File: config.mk
export PLATFORM = asap7
export DESIGN_NAME = fpga_uart_top_flat
export DESIGN_NICKNAME = d
export VERILOG_FILES = /design/src/rtl/uart_pkg.sv /design/src/rtl/fpga_uart_if.sv /design/src/rtl/uart_rx.sv /design/src/rtl/fpga_uart_top.sv /design/src/flat_wrapper.sv
export SDC_FILE = /design/constraint.sdc
export NUM_CORES = 1
export LEC_CHECK = 0
export ABC_AREA = 1
export BUFFER_PORTS_ARGS = -buffer_cell BUFx2_ASAP7_75t_R
export CELL_PAD_IN_SITES_DETAIL_PLACEMENT = 1
export CELL_PAD_IN_SITES_GLOBAL_PLACEMENT = 1
export CORE_UTILIZATION = 45
export CORNER = BC
export DETAILED_ROUTE_END_ITERATION = 12
export PLACE_DENSITY_LB_ADDON = 0.1
export REMOVE_ABC_BUFFERS = 1
export SYNTH_ARGS = -nofsm -noshare
export SYNTH_HDL_FRONTEND = slang
export SYNTH_HIERARCHICAL = 1
export SYNTH_MINIMUM_KEEP_SIZE = 0
export SYNTH_SLANG_ARGS = --single-unit
File: constraint.sdc
# times in ps, capacitances in fF
create_clock -name clk -period 340 [get_ports clk]
set_input_delay 68 -clock clk [delete_from_list [all_inputs] [get_ports clk]]
set_output_delay 68 -clock clk [all_outputs]
set_load 0.5 [all_outputs]
File: src/rtl/uart_pkg.sv
// Shared UART definitions: FSM state encoding and bit-period derivation.
package uart_pkg;

  // Common state encoding for the receive and transmit FSMs.
  typedef enum logic [1:0] {
    IDLE  = 2'd0,
    START = 2'd1,
    DATA  = 2'd2,
    STOP  = 2'd3
  } uart_state_e;

  localparam int DATA_BITS = 8;

  // Integer clocks per bit; truncation keeps the baud error tiny at 50 MHz / 9600.
  function automatic int clks_per_bit(input int clk_freq, input int baud);
    return clk_freq / baud;
  endfunction

endpackage

File: src/rtl/fpga_uart_if.sv
// Board-pin bundle between the FPGA and the Arduino serial link.
interface fpga_uart_if;
  logic       rx;
  logic       tx;
  logic [3:0] leds;

  // Board / Arduino side drives rx and observes tx and the LEDs.
  modport master (output rx, input tx, input leds);
  // FPGA side.
  modport slave  (input rx, output tx, output leds);
endinterface

File: src/rtl/uart_rx.sv
// 8N1 UART receiver with a 2-flop input synchronizer.
//
//   state | meaning
//   IDLE  | line idle, waiting for a synchronized high-to-low edge
//   START | timing half a bit, then confirming the start bit is still low
//   DATA  | sampling 8 data bits at mid-bit, LSB first
//   STOP  | sampling the stop bit; on a framing error, waiting for line high
module uart_rx
  import uart_pkg::*;
#(
  parameter int CLKS_PER_BIT = 5208
) (
  input  logic       clk,
  input  logic       rst_n,
  input  logic       rx,
  output logic [7:0] data,
  output logic       valid
);

  localparam int            CW      = $clog2(CLKS_PER_BIT);
  localparam logic [CW-1:0] HALF_TC = CW'(CLKS_PER_BIT / 2 - 1);
  localparam logic [CW-1:0] BIT_TC  = CW'(CLKS_PER_BIT - 1);

  logic          sync1_q, sync2_q, prev_q;
  logic          fall_edge;
  uart_state_e   state_q;
  logic [CW-1:0] cnt_q;
  logic [2:0]    bits_left_q;
  logic [7:0]    shift_q;
  logic          ferr_q;
  logic          valid_q;
  logic [7:0]    data_q;

  // Synchronize the asynchronous line and keep one extra stage for edge detection.
  always_ff @(posedge clk or posedge rst_n) begin
    if (rst_n) begin
      sync1_q <= 1'b1;
      sync2_q <= 1'b1;
      prev_q  <= 1'b1;
    end else begin
      sync1_q <= rx;
      sync2_q <= sync1_q;
      prev_q  <= sync2_q;
    end
  end

  assign fall_edge = prev_q && !sync2_q;

  // Receive FSM: down-counter times each sample point, terminal count at zero.
  always_ff @(posedge clk or posedge rst_n) begin
    if (rst_n) begin
      state_q     <= IDLE;
      cnt_q       <= '0;
      bits_left_q <= '0;
      shift_q     <= '0;
      ferr_q      <= 1'b0;
      valid_q     <= 1'b0;
      data_q      <= '0;
    end else begin
      valid_q <= 1'b0;
      case (state_q)
        IDLE: begin
          ferr_q <= 1'b0;
          if (fall_edge) begin
            state_q <= START;
            cnt_q   <= HALF_TC;
          end
        end
        START: begin
          if (cnt_q != '0) begin
            cnt_q <= cnt_q - 1'b1;
          end else if (!sync2_q) begin
            state_q     <= DATA;
            cnt_q       <= BIT_TC;
            bits_left_q <= 3'(DATA_BITS - 1);
          end else begin
            state_q <= IDLE;   // glitch shorter than half a bit
          end
        end
        DATA: begin
          if (cnt_q != '0) begin
            cnt_q <= cnt_q - 1'b1;
          end else begin
            shift_q <= {sync2_q, shift_q[7:1]};
            cnt_q   <= BIT_TC;
            if (bits_left_q == 3'd0) begin
              state_q <= STOP;
            end else begin
              bits_left_q <= bits_left_q - 1'b1;
            end
          end
        end
        STOP: begin
          if (ferr_q) begin
            if (sync2_q) begin
              state_q <= IDLE;
            end
          end else if (cnt_q != '0) begin
            cnt_q <= cnt_q - 1'b1;
          end else if (sync2_q) begin
            valid_q <= 1'b1;
            data_q  <= shift_q;
            state_q <= IDLE;   // ready for the next start edge from mid-stop onward
          end else begin
            ferr_q <= 1'b1;    // byte discarded; hold here until the line recovers
          end
        end
        default: state_q <= IDLE;
      endcase
    end
  end

  assign valid = valid_q;
  assign data  = data_q;

endmodule

File: src/rtl/fpga_uart_top.sv
// Arduino serial link: receive bytes, show low nibble on LEDs, echo each byte.
//
//   state | meaning (transmitter)
//   IDLE  | line high, waiting for a received or held byte
//   START | driving the start bit (0)
//   DATA  | driving 8 data bits, LSB first
//   STOP  | driving the stop bit (1)
module fpga_uart_top
  import uart_pkg::*;
#(
  parameter int CLK_FREQ = 50_000_000,
  parameter int BAUD     = 9600
) (
  input logic        clk,
  input logic        rst_n,
  fpga_uart_if.slave pins
);

  localparam int            CLKS_PER_BIT = clks_per_bit(CLK_FREQ, BAUD);
  localparam int            CW           = $clog2(CLKS_PER_BIT);
  localparam logic [CW-1:0] BIT_TC       = CW'(CLKS_PER_BIT - 1);

  logic [7:0]    rx_data;
  logic          rx_valid;
  logic [3:0]    leds_q;
  uart_state_e   tx_state_q;
  logic [CW-1:0] tx_cnt_q;
  logic [2:0]    tx_bits_left_q;
  logic [7:0]    tx_shift_q;
  logic          tx_q;
  logic [7:0]    hold_q;
  logic          hold_full_q;

  uart_rx #(.CLKS_PER_BIT(CLKS_PER_BIT)) u_rx (
    .clk   (clk),
    .rst_n (rst_n),
    .rx    (pins.rx),
    .data  (rx_data),
    .valid (rx_valid)
  );

  // LEDs follow every good byte, independent of the transmitter.
  always_ff @(posedge clk or posedge rst_n) begin
    if (rst_n) begin
      leds_q <= 4'b0000;
    end else if (rx_valid) begin
      leds_q <= rx_data[3:0];
    end
  end

  // Transmit FSM plus one-byte holding register; the held byte always goes out first.
  always_ff @(posedge clk or posedge rst_n) begin
    if (rst_n) begin
      tx_state_q     <= IDLE;
      tx_cnt_q       <= '0;
      tx_bits_left_q <= '0;
      tx_shift_q     <= '0;
      tx_q           <= 1'b1;
      hold_q         <= '0;
      hold_full_q    <= 1'b0;
    end else begin
      if (rx_valid) begin
        hold_q      <= rx_data;   // newest byte overwrites a full holding register
        hold_full_q <= 1'b1;
      end
      case (tx_state_q)
        IDLE: begin
          tx_q <= 1'b1;
          if (hold_full_q || rx_valid) begin
            tx_state_q  <= START;
            tx_q        <= 1'b0;
            tx_cnt_q    <= BIT_TC;
            tx_shift_q  <= hold_full_q ? hold_q : rx_data;
            hold_full_q <= hold_full_q && rx_valid;
          end
        end
        START: begin
          if (tx_cnt_q != '0) begin
            tx_cnt_q <= tx_cnt_q - 1'b1;
          end else begin
            tx_state_q     <= DATA;
            tx_q           <= tx_shift_q[0];
            tx_shift_q     <= {1'b0, tx_shift_q[7:1]};
            tx_bits_left_q <= 3'(DATA_BITS - 1);
            tx_cnt_q       <= BIT_TC;
          end
        end
        DATA: begin
          if (tx_cnt_q != '0) begin
            tx_cnt_q <= tx_cnt_q - 1'b1;
          end else if (tx_bits_left_q == 3'd0) begin
            tx_state_q <= STOP;
            tx_q       <= 1'b1;
            tx_cnt_q   <= BIT_TC;
          end else begin
            tx_q           <= tx_shift_q[0];
            tx_shift_q     <= {1'b0, tx_shift_q[7:1]};
            tx_bits_left_q <= tx_bits_left_q - 1'b1;
            tx_cnt_q       <= BIT_TC;
          end
        end
        STOP: begin
          if (tx_cnt_q != '0) begin
            tx_cnt_q <= tx_cnt_q - 1'b1;
          end else begin
            tx_state_q <= IDLE;
          end
        end
        default: tx_state_q <= IDLE;
      endcase
    end
  end

  assign pins.tx   = tx_q;
  assign pins.leds = leds_q;

endmodule

File: src/flat_wrapper.sv
// flat-port wrapper written by rule: the top's interface ports become plain ports
module fpga_uart_top_flat import uart_pkg::*;
#(
  parameter int CLK_FREQ = 50_000_000,
  parameter int BAUD     = 9600
)
  (clk, rst_n, pins_rx, pins_tx, pins_leds);
  fpga_uart_if pins_i ();
  input logic clk;
  input logic rst_n;
  input wire logic [$bits(pins_i.rx)-1:0] pins_rx;
  output wire logic [$bits(pins_i.tx)-1:0] pins_tx;
  output wire logic [$bits(pins_i.leds)-1:0] pins_leds;
  assign pins_i.rx = pins_rx;
  assign pins_tx = pins_i.tx;
  assign pins_leds = pins_i.leds;
  fpga_uart_top #(.CLK_FREQ(CLK_FREQ), .BAUD(BAUD)) u_core (.clk(clk), .rst_n(rst_n), .pins(pins_i));
endmodule
# Word level (Yosys, flattened, before mapping)
# Cells that the tools add are included.
totals:
  elab_cells: 129
  register_bits: 79
  inputBits: 3
  output_inout_bits: 5
classes:
  n_bitwise: 2
  eq_ne: 23
  addsub: 4
  muxes: 57
  n_reduce_logical: 25
ops:
  columns: ["cell", "count"]
  rows:
  - ["13-bit 2-to-1 mux", 9]
  - ["13-bit one-hot mux with 4 select lines", 1]
  - ["8-bit 2-to-1 mux", 5]
  - ["13-bit one-hot mux with 3 select lines", 1]
  - ["2-bit 2-to-1 mux", 13]
  - ["13-bit nonzero test", 2]
  - ["13-bit by 1-bit subtractor with 13-bit output (second input constant)", 2]
  - ["2-bit inequality test (second input constant)", 12]
  - ["8-bit one-hot mux with 3 select lines", 1]
  - ["3-bit 2-to-1 mux", 7]
  - ["5-bit AND reduction", 4]
  - ["2-bit one-hot mux with 4 select lines", 2]
  - ["1-bit 2-to-1 mux", 14]
  - ["3-bit one-hot mux with 2 select lines", 2]
  - ["4-bit AND reduction", 3]
  - ["2-bit equality test (second input constant)", 4]
  - ["3-bit logical NOT", 2]
  - ["2-bit by 1-bit inequality test with 1-bit output (second input constant)", 3]
  - ["3-bit inequality test (second input constant)", 2]
  - ["2-bit nonzero test", 3]
  - ["3-bit by 1-bit subtractor with 3-bit output (second input constant)", 2]
  - ["2-bit by 1-bit equality test with 1-bit output (second input constant)", 2]
  - ["2-bit logical NOT", 2]
  - ["2-bit AND reduction", 2]
  - ["9 further kinds", 11]

# Depth between registers and ports, before layout
# Gate-level depths: netlist of run 1.
depth:
  word_depth: 4
  mapped_depth: 9
  ltp_nobuf: 9

# By module
# The synthesis of run 1 kept the hierarchy.
by_module_without_submodules:
  columns: ["module", "area_per_inst_um2", "instances", "cells_each", "seq_area_each_um2"]
  rows:
  - ["uart_rx", 35.619, 1, 261, 14.784]
  - ["fpga_uart_top", 32.630, 1, 239, 13.647]

# Least setup slack after synthesis of run 1
# OpenSTA, ideal clock, no wires.
synth_timing:
  path_kind: "register to register"
  from: "register u_core.u_rx.cnt_q[0]"
  to: "register u_core.u_rx.cnt_q[7]"
  stages_incl_launch_ff: 10
  setup_ps: 14.9
  period_less_slack_ps: 225.1
  required_time_ps: 325.1
  slack_ps: 114.9
  path_buffers: 2
  arrival_ps: 210.2
  cell_sequence: "DFFASRHQNx1 NAND2x2 NOR2x2 NAND2x2 BUFx6f OAI21x1 AOI21x1 BUFx6f AOI21x1 NOR2x1"
synth_via:
  elab_chain_len: 4
  elab_cells_between_ends: 10
  cone_classes: "add/sub: 1; eq/ne: 2; mux: 5; reduce/logical: 2"
synth_lines:
  columns: ["element", "line_no", "source"]
  rows:
  - ["from (decl)", "uart_rx.sv:27", "logic [CW-1:0] cnt_q;"]
  - ["from (signal assigned)", "uart_rx.sv:71", "cnt_q <= cnt_q - 1'b1;"]
  - ["from (signal assigned)", "uart_rx.sv:82", "cnt_q <= cnt_q - 1'b1;"]
  - ["from (signal assigned)", "uart_rx.sv:99", "cnt_q <= cnt_q - 1'b1;"]
  - ["13-bit by 1-bit subtractor with 13-bit output", "uart_rx.sv:71, uart_rx.sv:82, uart_rx.sv:99", null]
  - ["13-bit 2-to-1 mux", "uart_rx.sv:98", "end else if (cnt_q != '0) begin"]
  - ["13-bit 2-to-1 mux", "uart_rx.sv:94", "if (ferr_q) begin"]
  - ["13-bit one-hot mux with 4 select lines", "uart_rx.sv:61", "case (state_q)"]
# Parallel ways exist; a longest one is shown, timed or not. The select of a mux whose other input is x is not followed.
# A chain may end at the register's enable or synchronous reset.

# Worst setup path in the final report of run 1
layout_timing:
  from: "register u_core.u_rx.cnt_q[0]"
  to: "register u_core.u_rx.cnt_q[9]"
# Same word-level chain as after synthesis.

==> results_dict.tcl, run 1 <==
set metrics [dict create \
    cp_num_buf_inv 0 \
    path_class "flop to flop" \
    place_congestion 0.513 \
    overflow 0 \
    row_count 45 \
    avgRoutedWirePerCell_um 1.58 \
    synth.most_common_cell "NOR2x1" \
    period_share 0.774 \
    synthesis.instances 500 \
    ctsHoldBuffers 0 \
    drv_slew 0 \
    tightest_slew_ps 132 \
    hp-class "input pin to flop" \
    drc_errors 0 \
    hold_path_depth 1 \
    cts_buffer_depth 2 \
    clock-root-buffer "BUFx4" \
    nFillCells 1039 \
    worstPathRequired_ps 374 \
    die_h_um 14.3 \
    cp_common_cell "NAND2x2" \
    synthArstFlopShare 1.00 \
    worstPathArrival_ps 297 \
    setup_ws_ps 76.9 \
    dp_hpwl_um 795 \
    synth_area_leaders "DFFASRHQNx1, NOR2x1, OAI21x1" \
    final_area_um2 75.4 \
    min_period_ps 263 \
    cts-resized-gates 0 \
    ys_ff_latch 75 \
    yosys.area.top_type "DFFASRHQNx1" \
    routed_wl_um 1070 \
    core_um2 149 \
    grt_max_degree 21 \
    m3_usage 0.142 \
    cts_inserted_buffers 9 \
    hp-start "pins_rx" \
    vdd_drop_max_mv 4.03 \
    grt_pass1_vias 3992 \
    r2r_cells 7 \
    ys_seq_area_frac 0.417 \
    maxCapViolations 0 \
    vias_per_cell 6.04 \
    busiest_layer "M2" \
    drive_above_1_share 0.140 \
    first_pass_iters 3 \
    avgSynthCellArea_um2 0.136 \
    endpoint_kind "flop" \
    maxSlewHeadroom 0.588 \
    status "finished, final reports clean" \
    insertion_delay_ps 48 \
    die_area_um2 205 \
    power_density_nw_per_um2 20600 \
    setup_viol 0 \
    worstPathCellList "NAND2x2, NOR2x2, NAND2x2, NOR3x1, NAND3x1, AOI21x1, NOR2x1" \
    crit_family "simple AND/OR/NAND/NOR gates" \
    cts_post_setup_buffers_inserted 0 \
    gr-usage-all-layers 0.0679 \
    path_max_fanout 13 \
    fmax_ghz 3.80 \
    drt_iter0_markers 55 \
    r2r_start "u_core/u_rx/cnt_q[0]" \
    rsz0062_at_grt "false" \
    io_buffers 7 \
    die_x_um 14.3 \
    globalRoutem2Util 0.153 \
    area_delta_synth_final_pct 10.5 \
    ys_warn_count 34 \
    total_power_mw 1.55 \
    start_util 0.458 \
    num_antenna_cells 0 \
    p_leak_nw 35.6 \
    grt_util_m4 0.0130 \
    timing.rr.end "u_core/u_rx/cnt_q[9]" \
    r2r_slack_ps 77 \
    final_nets 583 \
    place_area_um2 73.4 \
    ys_types 26 \
    dp_slack_ps 79.6 \
    top_level_ports 8 \
    crit_path_start_kind "flop" \
    holdWs_ps 16.2 \
    critPathSlowestCell "NAND3x1" \
    max_stage_delay_ps 64 \
    grt_pass1_wl_um 1850 \
    clk_pin_slew_ps 20 \
    via_count 4075 \
    netlist.area_leader.share 0.417 \
    min_delay_worst_endpoint "u_core/u_rx/sync1_q" \
    skew_ps 3.08 \
    drt.antenna.violating_nets 0 \
    synth_ff_type "DFFASRHQNx1" \
    fin_tns_setup_ps 0 \
    cts_tree "done" \
    syn_area_um2 68.2 \
    htree_levels 3 \
    cts_sinks 75 \
    hold_viol_final 0 \
    synth_common_cells "NOR2x1, INVx1, DFFASRHQNx1" \
]
==> report_power, final <==
group	switching (mW)	total (mW)	internal (mW)
clock network	0.134	0.242	0.108
registers	0.0959	0.495	0.399
logic	0.506	0.817	0.310
total	0.737	1.55	0.818
==> through the flow <==
step                instances   util
finish                    675  0.506
detailed placement        659  0.493
floorplan                 555      -
global route              675  0.506
global placement          659  0.493
CTS                       675  0.506
==> cell families (layout without fill, tap and decap cells) <==
logic type	after synthesis	after routing	share of synthesized area
flip-flops	75	75	0.417
AND/OR/NAND/NOR	175	175	0.258
adder cells (fa/ha/maj)	1	1	0.00192
buffers and inverters	100	112	0.0799
other	2	75	0.00128
XOR/XNOR	15	15	0.0352
AO/OA/AOI/OAI	132	132	0.207
==> cell type report <==
cell class / instances / area [um2] / share of cell area
multi-input cells: 323 / 34.3 / 0.454
flip-flops and latches: 75 / 28.4 / 0.377
inverters: 82 / 3.66 / 0.0485
tie cells: 75 / 3.28 / 0.0435
well taps: 90 / 2.62 / 0.0348
clock buffers: 11 / 1.33 / 0.0176
repair buffers: 14 / 1.12 / 0.0149
clock inverters: 5 / 0.700 / 0.00928
==> cells in the final DEF, fill, tap and decap left out, types with 13 or more instances in the layout <==
master and n:
NOR2x1 93, AO21x1 45, NAND3x1 13, OAI21x1 38
XOR2x2 14, DFFASRHQNx1 75, TIEHIx1 75, AOI21x1 32
INVx1 77, NAND2x1 42
==> sequential cells by signal, indices dropped and copies added, names as in the netlist <==
register,count
u_core/u_rx/sync1_q,1
u_core/u_rx/shift_q,8
u_core/tx_cnt_q,13
u_core/pins.tx,1
u_core/hold_q,5
u_core/u_rx/sync2_q,1
u_core/tx_shift_q,8
u_core/u_rx/data,8
u_core/pins.leds,3
u_core/u_rx/valid,1
u_core/u_rx/state_q,2
u_core/tx_bits_left_q,3
u_core/tx_state_q,2
u_core/u_rx/bits_left_q,3
u_core/hold_full_q,1
u_core/u_rx/ferr_q,1
u_core/u_rx/prev_q,1
u_core/u_rx/cnt_q,13
==> worst max-delay path by stage <==
stage,depth (start not counted),end,slack (ps),from
detailed placement,7,u_core/u_rx/cnt_q[10],80,u_core/u_rx/cnt_q[0]
CTS,7,u_core/u_rx/cnt_q[10],77,u_core/u_rx/cnt_q[0]
global placement,7,u_core/u_rx/data[3],85,u_core/u_rx/cnt_q[0]
finish,7,u_core/u_rx/cnt_q[9],77,u_core/u_rx/cnt_q[0]
global route,7,u_core/u_rx/cnt_q[9],66,u_core/u_rx/cnt_q[0]
floorplan,8,u_core/u_rx/cnt_q[11],83,u_core/u_rx/cnt_q[0]
==> per-layer routing <==
metal,wire length [um],share of wire
M5,19,0.018
M7,0,0
M2,457,0.43
M3,561,0.53
M6,0,0
M4,28,0.026
(Power assumes the default switching activity.)
==> run 2, diff against run 1 <==
Clock period 340 ps to 230 ps, I/O delays scaled along.
==> results_dict.tcl, run 2 (synthesis results as in run 1) <==
set metrics [dict create \
    status "finished, final reports clean" \
    min_delay_worst_endpoint "u_core/u_rx/sync1_q" \
    routed_wl_um 1130 \
    drive_above_1_share 0.180 \
    layout_common_cells "NOR2x1, INVx1, DFFASRHQNx1, TIEHIx1, AO21x1" \
    r2r_slack_ps 9 \
    layout_commonest_cell "NOR2x1" \
    area_delta_synth_final_pct 14.0 \
    clk_pin_slew_ps 19 \
    top_level_ports 8 \
    overflow 0 \
    clock-root-buffer "BUFx4" \
    path_class "flop to flop" \
    vias_per_cell 5.97 \
    routed-wl-m3_um 597 \
    hp-start "pins_rx" \
    cts_sinks 75 \
    avgRoutedWirePerCell_um 1.60 \
    start_util 0.458 \
    cts_buffer_depth 2 \
    skew_ps 3.22 \
    worstPathArrival_ps 257 \
    crit_path_start_kind "flop" \
    die_area_um2 205 \
    p_leak_nw 38.5 \
    m4_length_um 47 \
    power_density_nw_per_um2 30300 \
    maxCapViolations 0 \
    fmax_ghz 4.52 \
    cts_inserted_buffers 9 \
    regArea_um2 28.4 \
    num_antenna_cells 0 \
    first_pass_iters 4 \
    period_share 0.963 \
    cts_tree "done" \
    final_nets 610 \
    wl_m2_um 464 \
    drv_slew 0 \
    die_x_um 14.3 \
    maxSlewHeadroom 0.690 \
    reg.largest.list "u_core/tx_cnt_q: 13 flops, u_core/u_rx/cnt_q: 13 flops" \
    worstPathRequired_ps 265 \
    setup_viol 0 \
    die_h_um 14.3 \
    place_congestion 0.528 \
    vdd_drop_max_mv 7.04 \
    drt.antenna.violating_nets 0 \
    tightest_slew_ps 99.3 \
    grt_pass1_vias 4214 \
    r2r_cells 8 \
    place_area_um2 75.1 \
    endpoint_kind "flop" \
    htree_levels 3 \
    r2r_start "u_core/u_rx/cnt_q[4]" \
    multi_input_area_um2 34.3 \
    grt_max_degree 18 \
    hold_viol_final 0 \
    final_area_um2 77.8 \
    hold_path_depth 2 \
    core_um2 149 \
    final_util 0.523 \
    via_count 4192 \
    nFillCells 1026 \
    drc_errors 0 \
    min_period_ps 221 \
    grt_pass1_wl_um 1930 \
    timing.rr.end "u_core/u_rx/data[3]" \
    drt_iter0_markers 63 \
    gr-usage-all-layers 0.0715 \
    fin_tns_setup_ps 0 \
    io_buffers 7 \
    total_power_mw 2.35 \
    dp_hpwl_um 865 \
    hp-class "input pin to flop" \
    path_max_fanout 17 \
    insertion_delay_ps 48 \
    row_count 45 \
]
## run 2: what timing repair did
| action | CTS | global route |
|---|---|---|
| endpoints found under the setup margin | 0 | 13 |
| gates resized for setup | 0 | 1 |
| hold buffers | 1 | 0 |
| setup buffers | 0 | 7 |
| endpoints found under the hold margin | 1 | 0 |
## run 2: stage by stage
stage	hold WS (ps)	setup slack, ps	cells
detailed placement	32.8	6.40	678
CTS	4.58	3.53	695
global route	2.17	-0.0369	702
floorplan	30.8	-27.3	555
finish	6.41	8.60	702
global placement	31.6	9.74	678
## run 2: power by group
group / switching (mW) / internal [mW]
Combinational: 0.777 / 0.515
Sequential: 0.132 / 0.590
Clock: 0.199 / 0.141
Total: 1.11 / 1.25
## run 2: cell type report
| type | instances | share of cell area |
|---|---|---|
| inverters | 82 | 0.0470 |
| flip-flops and latches | 75 | 0.365 |
| repair buffers | 41 | 0.0461 |
| multi-input cells | 323 | 0.441 |
| clock buffers | 10 | 0.0148 |
| well taps | 90 | 0.0337 |
| clock inverters | 6 | 0.00974 |
| tie cells | 75 | 0.0422 |
## run 2: critical path, stage by stage (launching register included)
cell and delay, ps:
DFFASRHQNx1 54, NAND2x2 21, NOR2x2 17, NAND2x2 22
NOR2x2 25, AND3x1 16, BUFx3 24, NOR2x1 11
AO21x1 13
## run 2: worst max path at each step
stage	start	to	slack [ps]	depth (start not counted)
6_report	u_core/u_rx/cnt_q[4]	u_core/u_rx/data[3]	9	8
5_1_grt	u_core/u_rx/cnt_q[4]	u_core/u_rx/data[0]	-0.04	8
4_1_cts	u_core/u_rx/cnt_q[4]	u_core/u_rx/data[0]	4	8
3_5_place_dp	u_core/u_rx/cnt_q[4]	u_core/u_rx/data[0]	6	8
3_3_place_gp	u_core/u_rx/cnt_q[4]	u_core/u_rx/data[1]	10	8
2_1_floorplan	u_core/u_rx/cnt_q[0]	u_core/u_rx/cnt_q[11]	-27	8
## run 2: metal layers
metal | global-route usage | share of wire | up-vias
M7 | 0 | 0 | -
M6 | 0 | 0 | 0
M5 | 0.0167 | 0.014 | 0
M4 | 0.0208 | 0.042 | 17
M3 | 0.154 | 0.53 | 83
M2 | 0.154 | 0.41 | 2392
M1 | - | - | 1700
==> run 3, diff against run 2 <==
Settings changed: CORE_UTILIZATION 45 to 30.
==> results_dict.tcl, run 3 (synthesis results as in run 1) <==
set metrics [dict create \
    core_um2 223 \
    maxSlewHeadroom 0.663 \
    timing.rr.end "u_core/u_rx/data[1]" \
    clk_pin_slew_ps 23 \
    cts_tree "done" \
    overflow 0 \
    clock-root-buffer "BUFx4" \
    swShare 0.481 \
    critPathSlowestCell "DFFASRHQNx1" \
    place_area_um2 76.1 \
    path_max_fanout 17 \
    rsz0062_at_grt "false" \
    worstPathCellList "NAND2x1, NOR2x1, NAND2x2, NOR2x2, AND3x1, BUFx3, NOR2x1, AO21x1" \
    final_area_um2 78.8 \
    r2r_slack_ps 9 \
    num_antenna_cells 0 \
    hold_viol_final 0 \
    drv_slew 0 \
    drive_above_1_share 0.176 \
    cts_sinks 75 \
    skew_ps 3.88 \
    combinationalPowerShare 0.546 \
    fmax_ghz 4.52 \
    routed_wl_um 1210 \
    avgRoutedWirePerCell_um 1.68 \
    maxCapViolations 0 \
    area_delta_synth_final_pct 15.5 \
    first_pass_iters 3 \
    endpoint_kind "flop" \
    cts_buffer_depth 2 \
    io_buffers 7 \
    crit_path_start_kind "flop" \
    drt_iter0_markers 80 \
    layout_commonest_cell "NOR2x1" \
    vdd_drop_max_mv 5.90 \
    total_power_mw 2.36 \
    insertion_delay_ps 49 \
    die_h_um 17.1 \
    layout_common_cells "NOR2x1, INVx1, DFFASRHQNx1, TIEHIx1, AO21x1" \
    grt_max_degree 18 \
    die_area_um2 292 \
    final_util 0.354 \
    worstPathRequired_ps 267 \
    place_congestion 0.532 \
    cp_num_buf_inv 1 \
    r2r_cells 8 \
    final_nets 607 \
    crit_family "simple AND/OR/NAND/NOR gates" \
    grt_pass1_vias 4181 \
    drc_errors 0 \
    cts_inserted_buffers 9 \
    status "finished, final reports clean" \
    min_period_ps 221 \
    intPower_mw 1.23 \
    die_x_um 17.1 \
    start_util 0.306 \
    p_clk_frac 0.149 \
    dp_hpwl_um 908 \
    max_stage_delay_ps 48 \
    grt_pass1_wl_um 2050 \
    path_class "flop to flop" \
    power_density_nw_per_um2 30000 \
    holdWs_ps 12.8 \
    p_leak_nw 38.1 \
    row_count 55 \
    tightest_slew_ps 108 \
    worstPathArrival_ps 259 \
    seqPwrFrac 0.305 \
    gr-usage-all-layers 0.0546 \
    period_share 0.962 \
    r2r_start "u_core/u_rx/cnt_q[8]" \
    via_count 4173 \
    reg.largest.list "u_core/tx_cnt_q: 13 flops, u_core/u_rx/cnt_q: 13 flops" \
    cts_post_setup_buffers_inserted 0 \
    setup_viol 0 \
    hp-class "input pin to asynchronous set/reset pin" \
    top_level_ports 8 \
    power_switching_mw 1.14 \
    nFillCells 1340 \
    drt.antenna.violating_nets 0 \
    vias_per_cell 5.80 \
    htree_levels 3 \
    cp_common_cell "NOR2x1" \
]
-- run 3: final cells by class --
class	instances	area, um2	share of cell area
well taps	110	3.21	0.0407
tie cells	75	3.28	0.0416
clock buffers	9	0.919	0.0117
multi-input cells	323	34.3	0.436
repair buffers	38	3.37	0.0427
clock inverters	7	1.63	0.0207
flip-flops and latches	75	28.4	0.361
inverters	82	3.66	0.0464
-- run 3: through the flow --
stage | setup slack [ps] | setup TNS [ps] | cells
after floorplan | -27.3 | -252 | 555
after global placement | 12.6 | 0 | 701
after detailed placement | 8.43 | 0 | 701
after CTS | 5.97 | 0 | 718
after global routing | 0.571 | 0 | 719
final | 8.68 | 0 | 719
-- run 3: how the worst max path moves through the flow --
stage | start | end | slack, ps | cells past startpoint
5_1_grt | u_core/u_rx/cnt_q[8] | u_core/u_rx/data[1] | 0.6 | 8
2_1_floorplan | u_core/u_rx/cnt_q[0] | u_core/u_rx/cnt_q[11] | -27 | 8
3_5_place_dp | u_core/u_rx/cnt_q[4] | u_core/u_rx/data[1] | 8 | 8
3_3_place_gp | u_core/u_rx/cnt_q[4] | u_core/u_rx/data[1] | 13 | 8
4_1_cts | u_core/u_rx/cnt_q[4] | u_core/u_rx/data[1] | 6 | 8
6_report | u_core/u_rx/cnt_q[8] | u_core/u_rx/data[1] | 9 | 8
-- run 3: timing repair --
| item | CTS | global route |
|---|---|---|
| endpoints found under the hold margin | 1 | 1 |
| gates resized for setup | 0 | 1 |
| hold buffers | 1 | 1 |
| setup endpoints to repair | 0 | 10 |
-- run 3: power by group through the flow --
stage          sequential (mW)  clock [mW]  combinational (mW)
4_1_cts                  0.722       0.360                1.31
2_1_floorplan            0.733           0                1.11
6_report                 0.722       0.352                1.29
3_5_place_dp             0.736           0                1.30
3_3_place_gp             0.733           0                1.29
5_1_grt                  0.732       0.375                1.37
-- run 3: metal layers --
| layer | vias to the layer above | wire length (um) | global-route usage |
|---|---|---|---|
| M1 | 1694 | - | - |
| M2 | 2400 | 568 | 0.131 |
| M3 | 61 | 593 | 0.109 |
| M4 | 18 | 25 | 0.0106 |
| M5 | 0 | 21 | 0.0148 |
| M6 | 0 | 0 | 0 |
| M7 | - | 0 | 0 |
